**config.mk**
```make
export PLATFORM = asap7
export DESIGN_NAME = lru_arb_requester4
export DESIGN_NICKNAME = d
export VERILOG_FILES = /design/src/rtl/lru_arb_requester4.sv
export SDC_FILE = /design/constraint.sdc
export NUM_CORES = 1
export LEC_CHECK = 0
export BUFFER_PORTS_ARGS = -buffer_cell BUFx4_ASAP7_75t_R
export CORE_ASPECT_RATIO = 0.5
export CORE_MARGIN = 1.2
export CORE_UTILIZATION = 45
export CORNER = TC
export DETAILED_ROUTE_END_ITERATION = 16
export GPL_TIMING_DRIVEN = 0
export PLACE_DENSITY = 0.69
export SLEW_MARGIN = 20
export SYNTH_ARGS = -nofsm -noshare
export SYNTH_HDL_FRONTEND = slang
export SYNTH_SLANG_ARGS = --single-unit
```
**constraint.sdc**
```tcl
# times in ps, capacitances in fF
create_clock -name clk -period 354 [get_ports clk]
set_input_delay 53.1 -clock clk [delete_from_list [all_inputs] [get_ports clk]]
set_output_delay 53.1 -clock clk [all_outputs]
set_load 10 [all_outputs]
```
**src/rtl/lru_arb_requester4.sv**
```systemverilog
// lru_arb_requester4: requester-side front end for the 4-way LRU arbiter.
// Collects client request pulses into per-client pending counters, runs the
// ISSUE/CAPTURE handshake with the arbiter and returns accepted grants to the
// clients as one-cycle pulses. Protocol violations are flagged (sticky).
// Optional feature: define STARVE_MON_EN to build the per-client starvation
// monitor; without it the starve outputs are tied to zero.

module lru_arb_requester4 #(
  parameter int CNT_W        = 2,
  parameter int STARVE_LIMIT = 8
) (
  input  logic       clk,
  input  logic       reset_n,
  input  logic [3:0] cli_req,
  output logic [3:0] cli_gnt,
  output logic       arb_enable,
  output logic [3:0] arb_req,
  input  logic [3:0] arb_grant,
  output logic       busy,
  output logic [3:0] overflow,
  output logic       proto_err,
  output logic [3:0] starve
);

  typedef enum logic [1:0] {
    IDLE    = 2'd0,
    ISSUE   = 2'd1,
    CAPTURE = 2'd2
  } state_t;

  localparam logic [CNT_W-1:0] CNT_MAX = '1;
  localparam logic [CNT_W-1:0] CNT_ONE = CNT_W'(1);

  // Both parameters must describe at least one outstanding request / one round.
  if (CNT_W < 1 || STARVE_LIMIT < 1) begin : g_param_check
    $error("lru_arb_requester4: CNT_W and STARVE_LIMIT must be at least 1");
  end

  state_t                 state;
  state_t                 state_next;
  logic [3:0][CNT_W-1:0]  cnt;
  logic [3:0][CNT_W-1:0]  cnt_next;
  logic [3:0]             cnt_nz_next;
  logic [3:0]             ovf_set;
  logic [3:0]             iss_req;
  logic                   in_capture;
  logic                   grant_onehot;
  logic                   grant_subset;
  logic                   grant_accept;
  logic                   grant_bad;
  logic [3:0]             acc_vec;

  // Classify the arbiter's grant while in CAPTURE: accept, ignore (zero) or error.
  always_comb begin
    in_capture   = (state == CAPTURE);
    grant_onehot = (arb_grant != 4'd0) && ((arb_grant & (arb_grant - 4'd1)) == 4'd0);
    grant_subset = ((arb_grant & ~iss_req) == 4'd0);
    grant_accept = in_capture && grant_onehot && grant_subset;
    grant_bad    = in_capture && (arb_grant != 4'd0) && !(grant_onehot && grant_subset);
    acc_vec      = grant_accept ? arb_grant : 4'd0;
  end

  // Pending counters: +1 per request, -1 per accepted grant, saturate instead of wrapping.
  always_comb begin
    cnt_next    = cnt;
    ovf_set     = 4'd0;
    cnt_nz_next = 4'd0;
    for (int i = 0; i < 4; i++) begin
      if (cli_req[i] && !acc_vec[i]) begin
        if (cnt[i] == CNT_MAX) begin
          ovf_set[i] = 1'b1;
        end else begin
          cnt_next[i] = cnt[i] + CNT_ONE;
        end
      end else if (!cli_req[i] && acc_vec[i]) begin
        cnt_next[i] = cnt[i] - CNT_ONE;
      end
      cnt_nz_next[i] = (cnt_next[i] != '0);
    end
  end

  // FSM state register.
  always_ff @(posedge clk) begin
    if (!reset_n) begin
      state <= IDLE;
    end else begin
      state <= state_next;
    end
  end

  // Next state: a round starts as soon as a counter becomes nonzero, and rounds repeat every two cycles.
  always_comb begin
    state_next = state;
    case (state)
      IDLE:    state_next = (|cnt_nz_next) ? ISSUE : IDLE;
      ISSUE:   state_next = CAPTURE;
      CAPTURE: state_next = (|cnt_nz_next) ? ISSUE : IDLE;
      default: state_next = IDLE;
    endcase
  end

  // FSM outputs: enable only in ISSUE; busy while anything is pending or a round is open.
  always_comb begin
    arb_enable = (state == ISSUE);
    busy       = (state != IDLE);
    for (int i = 0; i < 4; i++) begin
      if (cnt[i] != '0) begin
        busy = 1'b1;
      end
    end
  end

  // Datapath registers; arb_req is frozen while a round is in CAPTURE so the arbiter sees a stable vector.
  always_ff @(posedge clk) begin
    if (!reset_n) begin
      cnt       <= '0;
      arb_req   <= 4'd0;
      iss_req   <= 4'd0;
      cli_gnt   <= 4'd0;
      overflow  <= 4'd0;
      proto_err <= 1'b0;
    end else begin
      cnt <= cnt_next;
      if (state_next != CAPTURE) begin
        arb_req <= cnt_nz_next;
      end
      if (state == ISSUE) begin
        iss_req <= arb_req;
      end
      cli_gnt   <= acc_vec;
      overflow  <= overflow | ovf_set;
      proto_err <= proto_err | grant_bad;
    end
  end

`ifdef STARVE_MON_EN
  localparam int              SC_W     = $clog2(STARVE_LIMIT + 1);
  localparam logic [SC_W-1:0] SC_LIMIT = SC_W'(STARVE_LIMIT);
  localparam logic [SC_W-1:0] SC_ONE   = SC_W'(1);

  logic [3:0][SC_W-1:0] round_cnt;
  logic [3:0][SC_W-1:0] round_cnt_next;
  logic [3:0]           starve_q;

  // Count rounds each issued client loses; any grant or an empty counter restarts the count.
  always_comb begin
    round_cnt_next = round_cnt;
    for (int i = 0; i < 4; i++) begin
      if (acc_vec[i] || (cnt_next[i] == '0)) begin
        round_cnt_next[i] = '0;
      end else if (in_capture && iss_req[i] && (round_cnt[i] != SC_LIMIT)) begin
        round_cnt_next[i] = round_cnt[i] + SC_ONE;
      end
    end
  end

  // Starve flags latch when a loss count reaches the limit and stay until reset.
  always_ff @(posedge clk) begin
    if (!reset_n) begin
      round_cnt <= '0;
      starve_q  <= 4'd0;
    end else begin
      round_cnt <= round_cnt_next;
      for (int i = 0; i < 4; i++) begin
        if (round_cnt_next[i] == SC_LIMIT) begin
          starve_q[i] <= 1'b1;
        end
      end
    end
  end

  assign starve = starve_q;
`else
  assign starve = 4'd0;
`endif

endmodule

```
**asap7_excerpts/config.mk**
```make
# From asap7/config.mk (excerpt)
# The design's config.mk overrides what is set with ?=.
export DONT_USE_CELLS          = *x1p*_ASAP7* *xp*_ASAP7*
export DONT_USE_CELLS          += SDF* ICG*
export IO_PLACER_H             ?= M4
export IO_PLACER_V             ?= M5
export PLACE_DENSITY ?= 0.60
export MIN_ROUTING_LAYER       ?= M2
export MIN_CLK_ROUTING_LAYER   ?= M4
export MAX_ROUTING_LAYER       ?= M7
```
**asap7_excerpts/tech.lef**
```lef
# From asap7/lef/asap7_tech_1x_201209.lef (excerpt)
LAYER M1
  TYPE ROUTING ;
  DIRECTION VERTICAL ;
  PITCH 0.036 ;
  WIDTH 0.018 ;
END M1
LAYER M2
  TYPE ROUTING ;
  DIRECTION HORIZONTAL ;
  WIDTH 0.018 ;
  PITCH 0.045 0.036 ;
END M2
LAYER M3
  TYPE ROUTING ;
  DIRECTION VERTICAL ;
  PITCH 0.036 ;
  WIDTH 0.018 ;
END M3
LAYER M4
  TYPE ROUTING ;
  DIRECTION HORIZONTAL ;
  PITCH 0.048 ;
  WIDTH 0.024 ;
END M4
LAYER M5
  TYPE ROUTING ;
  DIRECTION VERTICAL ;
  PITCH 0.048 ;
  WIDTH 0.024 ;
END M5
LAYER M6
  TYPE ROUTING ;
  DIRECTION HORIZONTAL ;
  PITCH 0.064 ;
  WIDTH 0.032 ;
END M6
LAYER M7
  TYPE ROUTING ;
  DIRECTION VERTICAL ;
  PITCH 0.064 ;
  WIDTH 0.032 ;
  TYPE ROUTING ;
  DIRECTION VERTICAL ;
END M7
# From asap7/lef/asap7sc7p5t_28_R_1x_220121a.lef (excerpt)
SITE asap7sc7p5t
  CLASS CORE ;
  SIZE 0.054 BY 0.270 ;
END asap7sc7p5t
```
**asap7_excerpts/setRC.tcl**
```tcl
# From asap7/setRC.tcl (excerpt)
# Resistance in kohm and capacitance in fF, per um of wire. Final timing uses extracted values instead.
set_layer_rc -layer M2 -resistance 4.62311E-02 -capacitance 1.84542E-01
set_layer_rc -layer M3 -resistance 3.63251E-02 -capacitance 1.53955E-01
set_layer_rc -layer M4 -resistance 2.03083E-02 -capacitance 1.89434E-01
set_layer_rc -layer M5 -resistance 1.93005E-02 -capacitance 1.71593E-01
set_layer_rc -layer M6 -resistance 1.18619E-02 -capacitance 1.76146E-01
set_layer_rc -layer M7 -resistance 1.25311E-02 -capacitance 1.47030E-01
set_wire_rc -signal -resistance 3.23151E-02 -capacitance 1.73323E-01
set_wire_rc -clock -resistance 5.13971E-02 -capacitance 1.44549E-01
```
**asap7_excerpts/cells.lib**
```liberty
/* Parts of the Liberty data used for synthesis and timing (excerpt, values as in the source). It
   holds, for a selection of cell families, the type with the most instances after synthesis. Some
   cells of the worst setup path after synthesis are included. Some of that path's arcs have their
   delay table, in full. Of an arc's conditions, only those that set its delay on the path are kept.
   Further tables are examples, with their first few index points only. Units and nominal
   conditions, the same in each file, are given once. Other cells, attributes and tables are
   omitted. */
/* asap7/lib/NLDM/asap7sc7p5t_AO_RVT_TT_nldm_211120.lib.gz */
library (asap7sc7p5t_AO_RVT_TT_nldm_211120) {
  delay_model : table_lookup;
  capacitive_load_unit (1,ff);
  leakage_power_unit : "1pW";
  time_unit : "1ps";
  voltage_unit : "1V";
  nom_temperature : 25;
  nom_voltage : 0.7;
  operating_conditions (PVT_0P7V_25C) {
    process : 1;
    temperature : 25;
    voltage : 0.7;
  }
  lu_table_template (delay_template_7x7_x1) {
    variable_1 : input_net_transition;
    variable_2 : total_output_net_capacitance;
  }
  cell (AO21x1_ASAP7_75t_R) {
    area : 0.08748;
    leakage_power () {
      value : 121.333;
    }
    pin (Y) {
      direction : output;
      function : "(A1 * A2) + (B)";
    }
    pin (A1) {
      direction : input;
      capacitance : 0.556025;
    }
    pin (A2) {
      direction : input;
      capacitance : 0.57002;
    }
    pin (B) {
      direction : input;
      capacitance : 0.570737;
    }
  }
  cell (AOI21x1_ASAP7_75t_R) {
    area : 0.11664;
    pin (Y) {
      direction : output;
      function : "(!A1 * !B) + (!A2 * !B)";
      timing () {
        related_pin : "A1";
        timing_sense : negative_unate;
        timing_type : combinational;
        cell_rise (delay_template_7x7_x1) {
          index_1 ("5, 10, 20, 40, 80, 160, 320");
          index_2 ("0.36, 0.72, 1.44, 2.88, 5.76, 11.52, 23.04");
          values ( \
            "8.22399, 9.76198, 12.7172, 18.4167, 29.631, 51.928, 96.4664", \
            "9.4793, 11.0027, 13.9756, 19.7324, 31.0021, 53.3398, 97.9314", \
            "11.3523, 13.1862, 16.4899, 22.2574, 33.635, 56.0495, 100.545", \
            "14.0244, 16.2676, 20.1967, 27.066, 38.7575, 61.2457, 105.968", \
            "17.652, 20.5983, 25.655, 34.1031, 48.176, 71.9546, 116.575", \
            "22.6712, 26.352, 33.1994, 44.1674, 61.6613, 90.2957, 138.16", \
            "30.0148, 35.0415, 43.6457, 58.3242, 81.2766, 117.094, 175.025" \
          );
        }
      }
    }
    pin (A1) {
      direction : input;
      capacitance : 1.11252;
    }
    pin (A2) {
      direction : input;
      capacitance : 0.963289;
    }
    pin (B) {
      direction : input;
      capacitance : 1.13437;
    }
  }
}
/* asap7/lib/NLDM/asap7sc7p5t_INVBUF_RVT_TT_nldm_220122.lib.gz */
library (asap7sc7p5t_INVBUF_RVT_TT_nldm_211120) {
  power_lut_template (power_template_7x7_x1) {
    variable_1 : input_transition_time;
    variable_2 : total_output_net_capacitance;
  }
  cell (INVx1_ASAP7_75t_R) {
    area : 0.04374;
    leakage_power () {
      value : 51.1588;
    }
    pin (Y) {
      direction : output;
      function : "!A";
      internal_power () {
        related_pin : "A";
        rise_power (power_template_7x7_x1) {
          index_1 ("5, 10, 20");
          index_2 ("0.72, 1.44, 2.88");
          values ( \
            "0.121576, 0.124757, 0.126906", \
            "0.116237, 0.119238, 0.120157", \
            "0.114365, 0.116262, 0.120033" \
          );
        }
      }
    }
    pin (A) {
      direction : input;
      capacitance : 0.619928;
    }
  }
}
/* asap7/lib/NLDM/asap7sc7p5t_OA_RVT_TT_nldm_211120.lib.gz */
library (asap7sc7p5t_OA_RVT_TT_nldm_211120) {
  lu_table_template (delay_template_7x7_x1) {
    variable_1 : input_net_transition;
    variable_2 : total_output_net_capacitance;
  }
  cell (OA21x2_ASAP7_75t_R) {
    area : 0.10206;
    leakage_power () {
      value : 177.822;
    }
    pin (Y) {
      direction : output;
      function : "(A1 * B) + (A2 * B)";
    }
    pin (A1) {
      direction : input;
      capacitance : 0.554684;
    }
    pin (A2) {
      direction : input;
      capacitance : 0.584891;
    }
    pin (B) {
      direction : input;
      capacitance : 0.572654;
    }
  }
  cell (OA22x2_ASAP7_75t_R) {
    area : 0.1458;
    pin (Y) {
      direction : output;
      function : "(A1 * B1) + (A1 * B2) + (A2 * B1) + (A2 * B2)";
      timing () {
        related_pin : "B2";
        timing_sense : positive_unate;
        timing_type : combinational;
        when : "(A1 * !A2 * !B1)";
        cell_fall (delay_template_7x7_x1) {
          index_1 ("5, 10, 20, 40, 80, 160, 320");
          index_2 ("1.44, 2.88, 5.76, 11.52, 23.04, 46.08, 92.16");
          values ( \
            "26.0061, 29.6934, 35.6772, 45.9873, 65.1506, 102.704, 177.525", \
            "27.5207, 31.2037, 37.1875, 47.4945, 66.6625, 104.219, 179.033", \
            "30.7048, 34.3799, 40.3625, 50.6736, 69.8527, 107.409, 182.238", \
            "37.0852, 40.7618, 46.7563, 57.0866, 76.2784, 113.841, 188.675", \
            "47.0149, 50.8997, 57.0937, 67.612, 86.8974, 124.476, 199.3", \
            "60.6523, 64.8823, 71.4416, 82.1605, 101.595, 139.324, 214.186", \
            "79.3786, 84.1982, 91.3583, 102.576, 122.135, 159.809, 234.776" \
          );
        }
      }
    }
    pin (A1) {
      direction : input;
      capacitance : 0.547235;
    }
    pin (A2) {
      direction : input;
      capacitance : 0.585863;
    }
    pin (B1) {
      direction : input;
      capacitance : 0.500152;
    }
    pin (B2) {
      direction : input;
      capacitance : 0.554659;
    }
  }
}
/* asap7/lib/NLDM/asap7sc7p5t_SEQ_RVT_TT_nldm_220123.lib */
library (asap7sc7p5t_SEQ_RVT_TT_nldm_220123) {
  power_lut_template (passive_power_template_7x1) {
    variable_1 : input_transition_time;
  }
  cell (DFFHQNx1_ASAP7_75t_R) {
    area : 0.2916;
    leakage_power () {
      value : 229.737;
    }
    pin (QN) {
      direction : output;
      function : "IQN";
    }
    pin (CLK) {
      direction : input;
      capacitance : 0.474736;
      internal_power () {
        when : "(!D * !QN)";
        fall_power (passive_power_template_7x1) {
          index_1 ("5, 10, 20");
          values ( \
            "0.573837, 0.570405, 0.564506" \
          );
        }
      }
    }
    pin (D) {
      direction : input;
      capacitance : 0.558822;
    }
    ff (IQN,IQNN) {
      clocked_on : "CLK";
      next_state : "!D";
    }
  }
}
/* asap7/lib/NLDM/asap7sc7p5t_SIMPLE_RVT_TT_nldm_211120.lib.gz */
library (asap7sc7p5t_SIMPLE_RVT_TT_nldm_211120) {
  lu_table_template (delay_template_7x7_x1) {
    variable_1 : input_net_transition;
    variable_2 : total_output_net_capacitance;
  }
  cell (OR3x1_ASAP7_75t_R) {
    area : 0.08748;
    leakage_power () {
      value : 98.7865;
    }
    pin (Y) {
      direction : output;
      function : "(A) + (B) + (C)";
    }
    pin (A) {
      direction : input;
      capacitance : 0.591509;
    }
    pin (B) {
      direction : input;
      capacitance : 0.553062;
    }
    pin (C) {
      direction : input;
      capacitance : 0.553348;
    }
  }
  cell (OR5x1_ASAP7_75t_R) {
    area : 0.11664;
    pin (Y) {
      direction : output;
      function : "(A) + (B) + (C) + (D) + (E)";
      timing () {
        related_pin : "E";
        timing_sense : positive_unate;
        timing_type : combinational;
        cell_fall (delay_template_7x7_x1) {
          index_1 ("5, 10, 20, 40, 80, 160, 320");
          index_2 ("0.72, 1.44, 2.88, 5.76, 11.52, 23.04, 46.08");
          values ( \
            "45.4282, 49.9858, 57.2298, 69.0952, 89.6148, 127.793, 202.651", \
            "46.5301, 51.051, 58.3369, 70.1981, 90.7104, 128.885, 203.747", \
            "48.4148, 52.9409, 60.2208, 72.0801, 92.6114, 130.787, 205.631", \
            "51.6454, 56.1852, 63.4548, 75.3126, 95.836, 134.026, 208.878", \
            "56.4926, 61.1164, 68.4875, 80.4544, 101.062, 139.182, 214.048", \
            "62.7173, 67.5539, 75.1443, 87.3886, 108.389, 146.953, 221.826", \
            "71.0968, 76.2651, 84.3625, 97.1768, 118.579, 157.382, 232.573" \
          );
        }
      }
    }
    pin (A) {
      direction : input;
      capacitance : 0.516661;
    }
    pin (B) {
      direction : input;
      capacitance : 0.469667;
    }
    pin (C) {
      direction : input;
      capacitance : 0.468006;
    }
    pin (D) {
      direction : input;
      capacitance : 0.468636;
    }
    pin (E) {
      direction : input;
      capacitance : 0.505944;
    }
  }
}
```
The excerpt's cells in the synthesized netlist:

Cells by type
* INVx1: number 37, area 1.618 um2
* DFFHQNx1: number 27, area 7.873 um2
* OA21x2: number 15, area 1.531 um2
* AO21x1: number 15, area 1.312 um2
* OR3x1: number 13, area 1.137 um2
* AOI21x1: number 12, area 1.400 um2
* OR5x1: number 3, area 0.350 um2
* OA22x2: number 1, area 0.146 um2
* other types (21): number 75, area 7.902 um2
* all cells: number 198, area 23.270 um2

Cell delays on the worst setup path before layout:

No wires, ideal clock.

* kind: input to register
* input arrival: 53.1 ps

Arcs
* BUFx6f: pins A -> Y, edges fall -> fall, input transition 0.0 ps, fanout 9, output load 7.27 fF, arc delay 17.3 ps
* OA22x2: pins B2 -> Y, edges fall -> fall, input transition 12.9 ps, fanout 2, output load 1.02 fF, arc delay 27.4 ps
* OR5x1: pins D -> Y, edges fall -> fall, input transition 10.6 ps, fanout 2, output load 1.75 fF, arc delay 52.1 ps
* BUFx6f: pins A -> Y, edges fall -> fall, input transition 23.9 ps, fanout 10, output load 5.49 fF, arc delay 24.5 ps
* OR5x1: pins E -> Y, edges fall -> fall, input transition 11.3 ps, fanout 1, output load 0.57 fF, arc delay 45.8 ps
* OA21x2: pins B -> Y, edges fall -> fall, input transition 15.0 ps, fanout 1, output load 1.11 fF, arc delay 19.8 ps
* AOI21x1: pins A1 -> Y, edges fall -> rise, input transition 10.9 ps, fanout 1, output load 0.56 fF, arc delay 10.5 ps

* data arrival time: 250.4 ps
* required time: 332.5 ps
* path slack: 82.1 ps

==> impl_metrics.tcl <==
set metrics [dict create \
    die_y_um 7.485 \
    critPathRequiredTime_ps 301 \
    h-tree-depth 1 \
    ys_async_sr_fraction 0 \
    clockBufferDepth 2 \
    finalHoldViolCount 0 \
    cts_tree "built" \
    dr.pass1.iters 3 \
    synth_seq_cells 27 \
    dpl_cell_area_um2 26.59 \
    period_share 0.9290 \
    stdcell_area_um2 27.02 \
    cp-start-kind "register" \
    synth_comb_area_leader "compound AO/OA/AOI/OAI gates" \
    synth_compound_area_frac 0.2701 \
    wirelength_um 423 \
    grt_usage 0.05410 \
    post-dp-hpwl_um 325.9 \
    io_buffers 21 \
    clk_pin_slew_worst_paths_ps 46 \
    grt_pass1_vias 1551 \
    avgSynthCellArea_um2 0.1175 \
    ant_nets 0 \
    seq_power_share 0.480 \
    relSlewSlack 0.8098 \
    path_max_fanout 8 \
    p_int_w 0.0001461 \
    cts-root-buf "BUFx2" \
    hold_start "arb_grant[0]" \
    end_kind "primary output" \
    syn-cell-area_um2 23.27 \
    p_leak_nw 24.35 \
    crit_type "register to primary output" \
    r2r_end "state[0]" \
    ir_drop_v 0.002922 \
    cts-resized-gates 0 \
    drc 0 \
    min_to "cli_gnt[0]" \
    wl_per_cell_um 1.615 \
    synthAdderAreaFrac 0 \
    drv_cap 0 \
    holdBufCountCts 0 \
    drive_gt1_frac 0.3451 \
    nets 237 \
    yosys_warnings 1 \
    grt_pass1_wl_um 682 \
    ys.flop_type "DFFHQNx1" \
    skew_ps 4.812 \
    hp-class "input port to register" \
    r2r_slack_ps 63 \
    combPwrFrac 0.295 \
    netSwitchingFraction 0.3176 \
    final_common_cell "INVx1" \
    diodes 0 \
    slew_viol_final 0 \
    setup_viol 0 \
    design.core.area_um2 49.08 \
    rsz0062_at_grt "false" \
    fin_crit_ps 328.9 \
    grt_max_degree 16 \
    switchingPower_w 0.00006801 \
    vias 1732 \
    fmaxAchievable_mhz 3041 \
    grt_remaining_overflow 0 \
    chipWidth_um 12.57 \
    synth_cells 198 \
    syn_to_final_growth_pct 16.10 \
    cts_setup_buffers 0 \
    clk_latency_ps 52 \
    reg2regPathDepth 6 \
    crit_arrival_ps 276 \
    cts_sinks 27 \
    p_clk_frac 0.225 \
    status "finished clean" \
    synth_seq_area_share 0.3383 \
    cts_buffers 3 \
    place.gp.congestion 0.5719 \
    reg2reg_from "state[1]" \
    drt-initial-drc-count 63 \
    ios 29 \
    power.density_mw_per_mm2 7925 \
    synthXorXnorAreaFrac 0.02757 \
    synth.distinct_cells 29 \
    row_count 18 \
    start_util 0.4742 \
    post-route-util 0.5505 \
    most-common-layout-cells "INVx1, DFFHQNx1, BUFx4, AO21x1, OA21x2" \
    vias_per_cell 6.611 \
    setup_tns_ps 0 \
    synth-simple-area-share 0.2237 \
    fp.dieArea_um2 94.08 \
    worst_pin_slew_ps 60.86 \
    min_path_cells 2 \
]
-- worst max-delay path: stages, from the launching register on --
cell and delay (ps):
DFFHQNx1 83, INVx1 28, NAND2x1 27, INVx1 34, BUFx4 49
-- final cells by class --
cell class	count	area (µm²)
Fill cell	272	22.06
Multi-Input combinational cell	118	12.13
Sequential cell	27	7.873
Timing Repair Buffer	21	2.143
Inverter	37	1.618
Buffer	15	1.604
Tap cell	36	1.050
Clock buffer	4	0.4228
Tie cell	4	0.1750
-- Yosys cell counts, types with 2 or more instances --
| master | number | area share |
|---|---|---|
| OA211x2 | 8 | 0.040 |
| OAI21x1 | 4 | 0.020 |
| BUFx3 | 2 | 0.0075 |
| INVx1 | 37 | 0.070 |
| OR2x2 | 2 | 0.0075 |
| BUFx6f | 4 | 0.025 |
| NOR2x1 | 4 | 0.015 |
| AOI21x1 | 12 | 0.060 |
| DFFHQNx1 | 27 | 0.34 |
| OR4x2 | 2 | 0.010 |
| BUFx2 | 8 | 0.025 |
| AND5x1 | 2 | 0.010 |
| AND4x1 | 4 | 0.018 |
| OR4x1 | 3 | 0.013 |
| AND3x1 | 12 | 0.045 |
| OR3x1 | 13 | 0.049 |
| AO21x1 | 15 | 0.056 |
| XOR2x2 | 3 | 0.021 |
| OA21x2 | 15 | 0.066 |
| OR5x1 | 3 | 0.015 |
| AND2x2 | 5 | 0.019 |
| NAND2x1 | 6 | 0.023 |
-- logic make-up (layout without fill, tap and decap cells) --
| group | Yosys count | count (layout) |
|---|---|---|
| and+or+nand+nor | 56 | 56 |
| xor gates and xnor gates | 4 | 4 |
| DFF | 27 | 27 |
| buffers and inverters | 52 | 77 |
| AOI/OAI and AO/OA | 58 | 58 |
| other | 1 | 4 |
-- metrics by stage --
| step | power [W] | worst slack [ps] | hold slack (ps) | cells |
|---|---|---|---|---|
| floorplan | 0.0001587 | 82.07 | 51.93 | 201 |
| global placement | 0.0001697 | 31.18 | 53.47 | 258 |
| detailed placement | 0.0001700 | 30.63 | 53.69 | 258 |
| CTS | 0.0002154 | 22.37 | 17.02 | 262 |
| global route | 0.0002216 | 8.695 | 14.73 | 262 |
| finish | 0.0002141 | 25.14 | 17.83 | 262 |
-- how the worst max path moves through the flow --
stage                      start    endpoint  slack [ps]  cells after the start
CTS                     state[0]  arb_enable          22                      4
global route            state[0]  arb_enable           9                      4
detailed placement  arb_grant[1]    state[0]          31                      8
global placement    arb_grant[1]    state[0]          31                      8
floorplan           arb_grant[3]      cnt[1]          82                      7
finish                  state[0]  arb_enable          25                      4
-- per-layer routing --
layer,vias up,global-route usage,wire length [µm]
M1,720,-,-
M2,889,0.1292,182
M3,104,0.09964,190
M4,19,0.01698,35
M5,0,0.01761,15
M6,0,0,0
M7,-,0,0
-- flip-flops by register name, summed over array words and instances (netlist names) --
| register | flops |
|---|---|
| cli_gnt | 4 |
| cnt | 8 |
| proto_err | 1 |
| overflow | 4 |
| state | 2 |
| arb_req | 4 |
| iss_req | 4 |
-- power by group through the flow --
stage / clock [W] / sequential [W] / combinational [W]
after floorplan: 0 / 0.000106 / 0.0000526
after global placement: 0 / 0.000107 / 0.0000628
after detailed placement: 0 / 0.000107 / 0.0000631
after CTS: 0.0000493 / 0.000103 / 0.0000632
after global routing: 0.0000523 / 0.000103 / 0.0000659
final: 0.0000481 / 0.000103 / 0.0000631
Power figures use the tool's default switching activity.
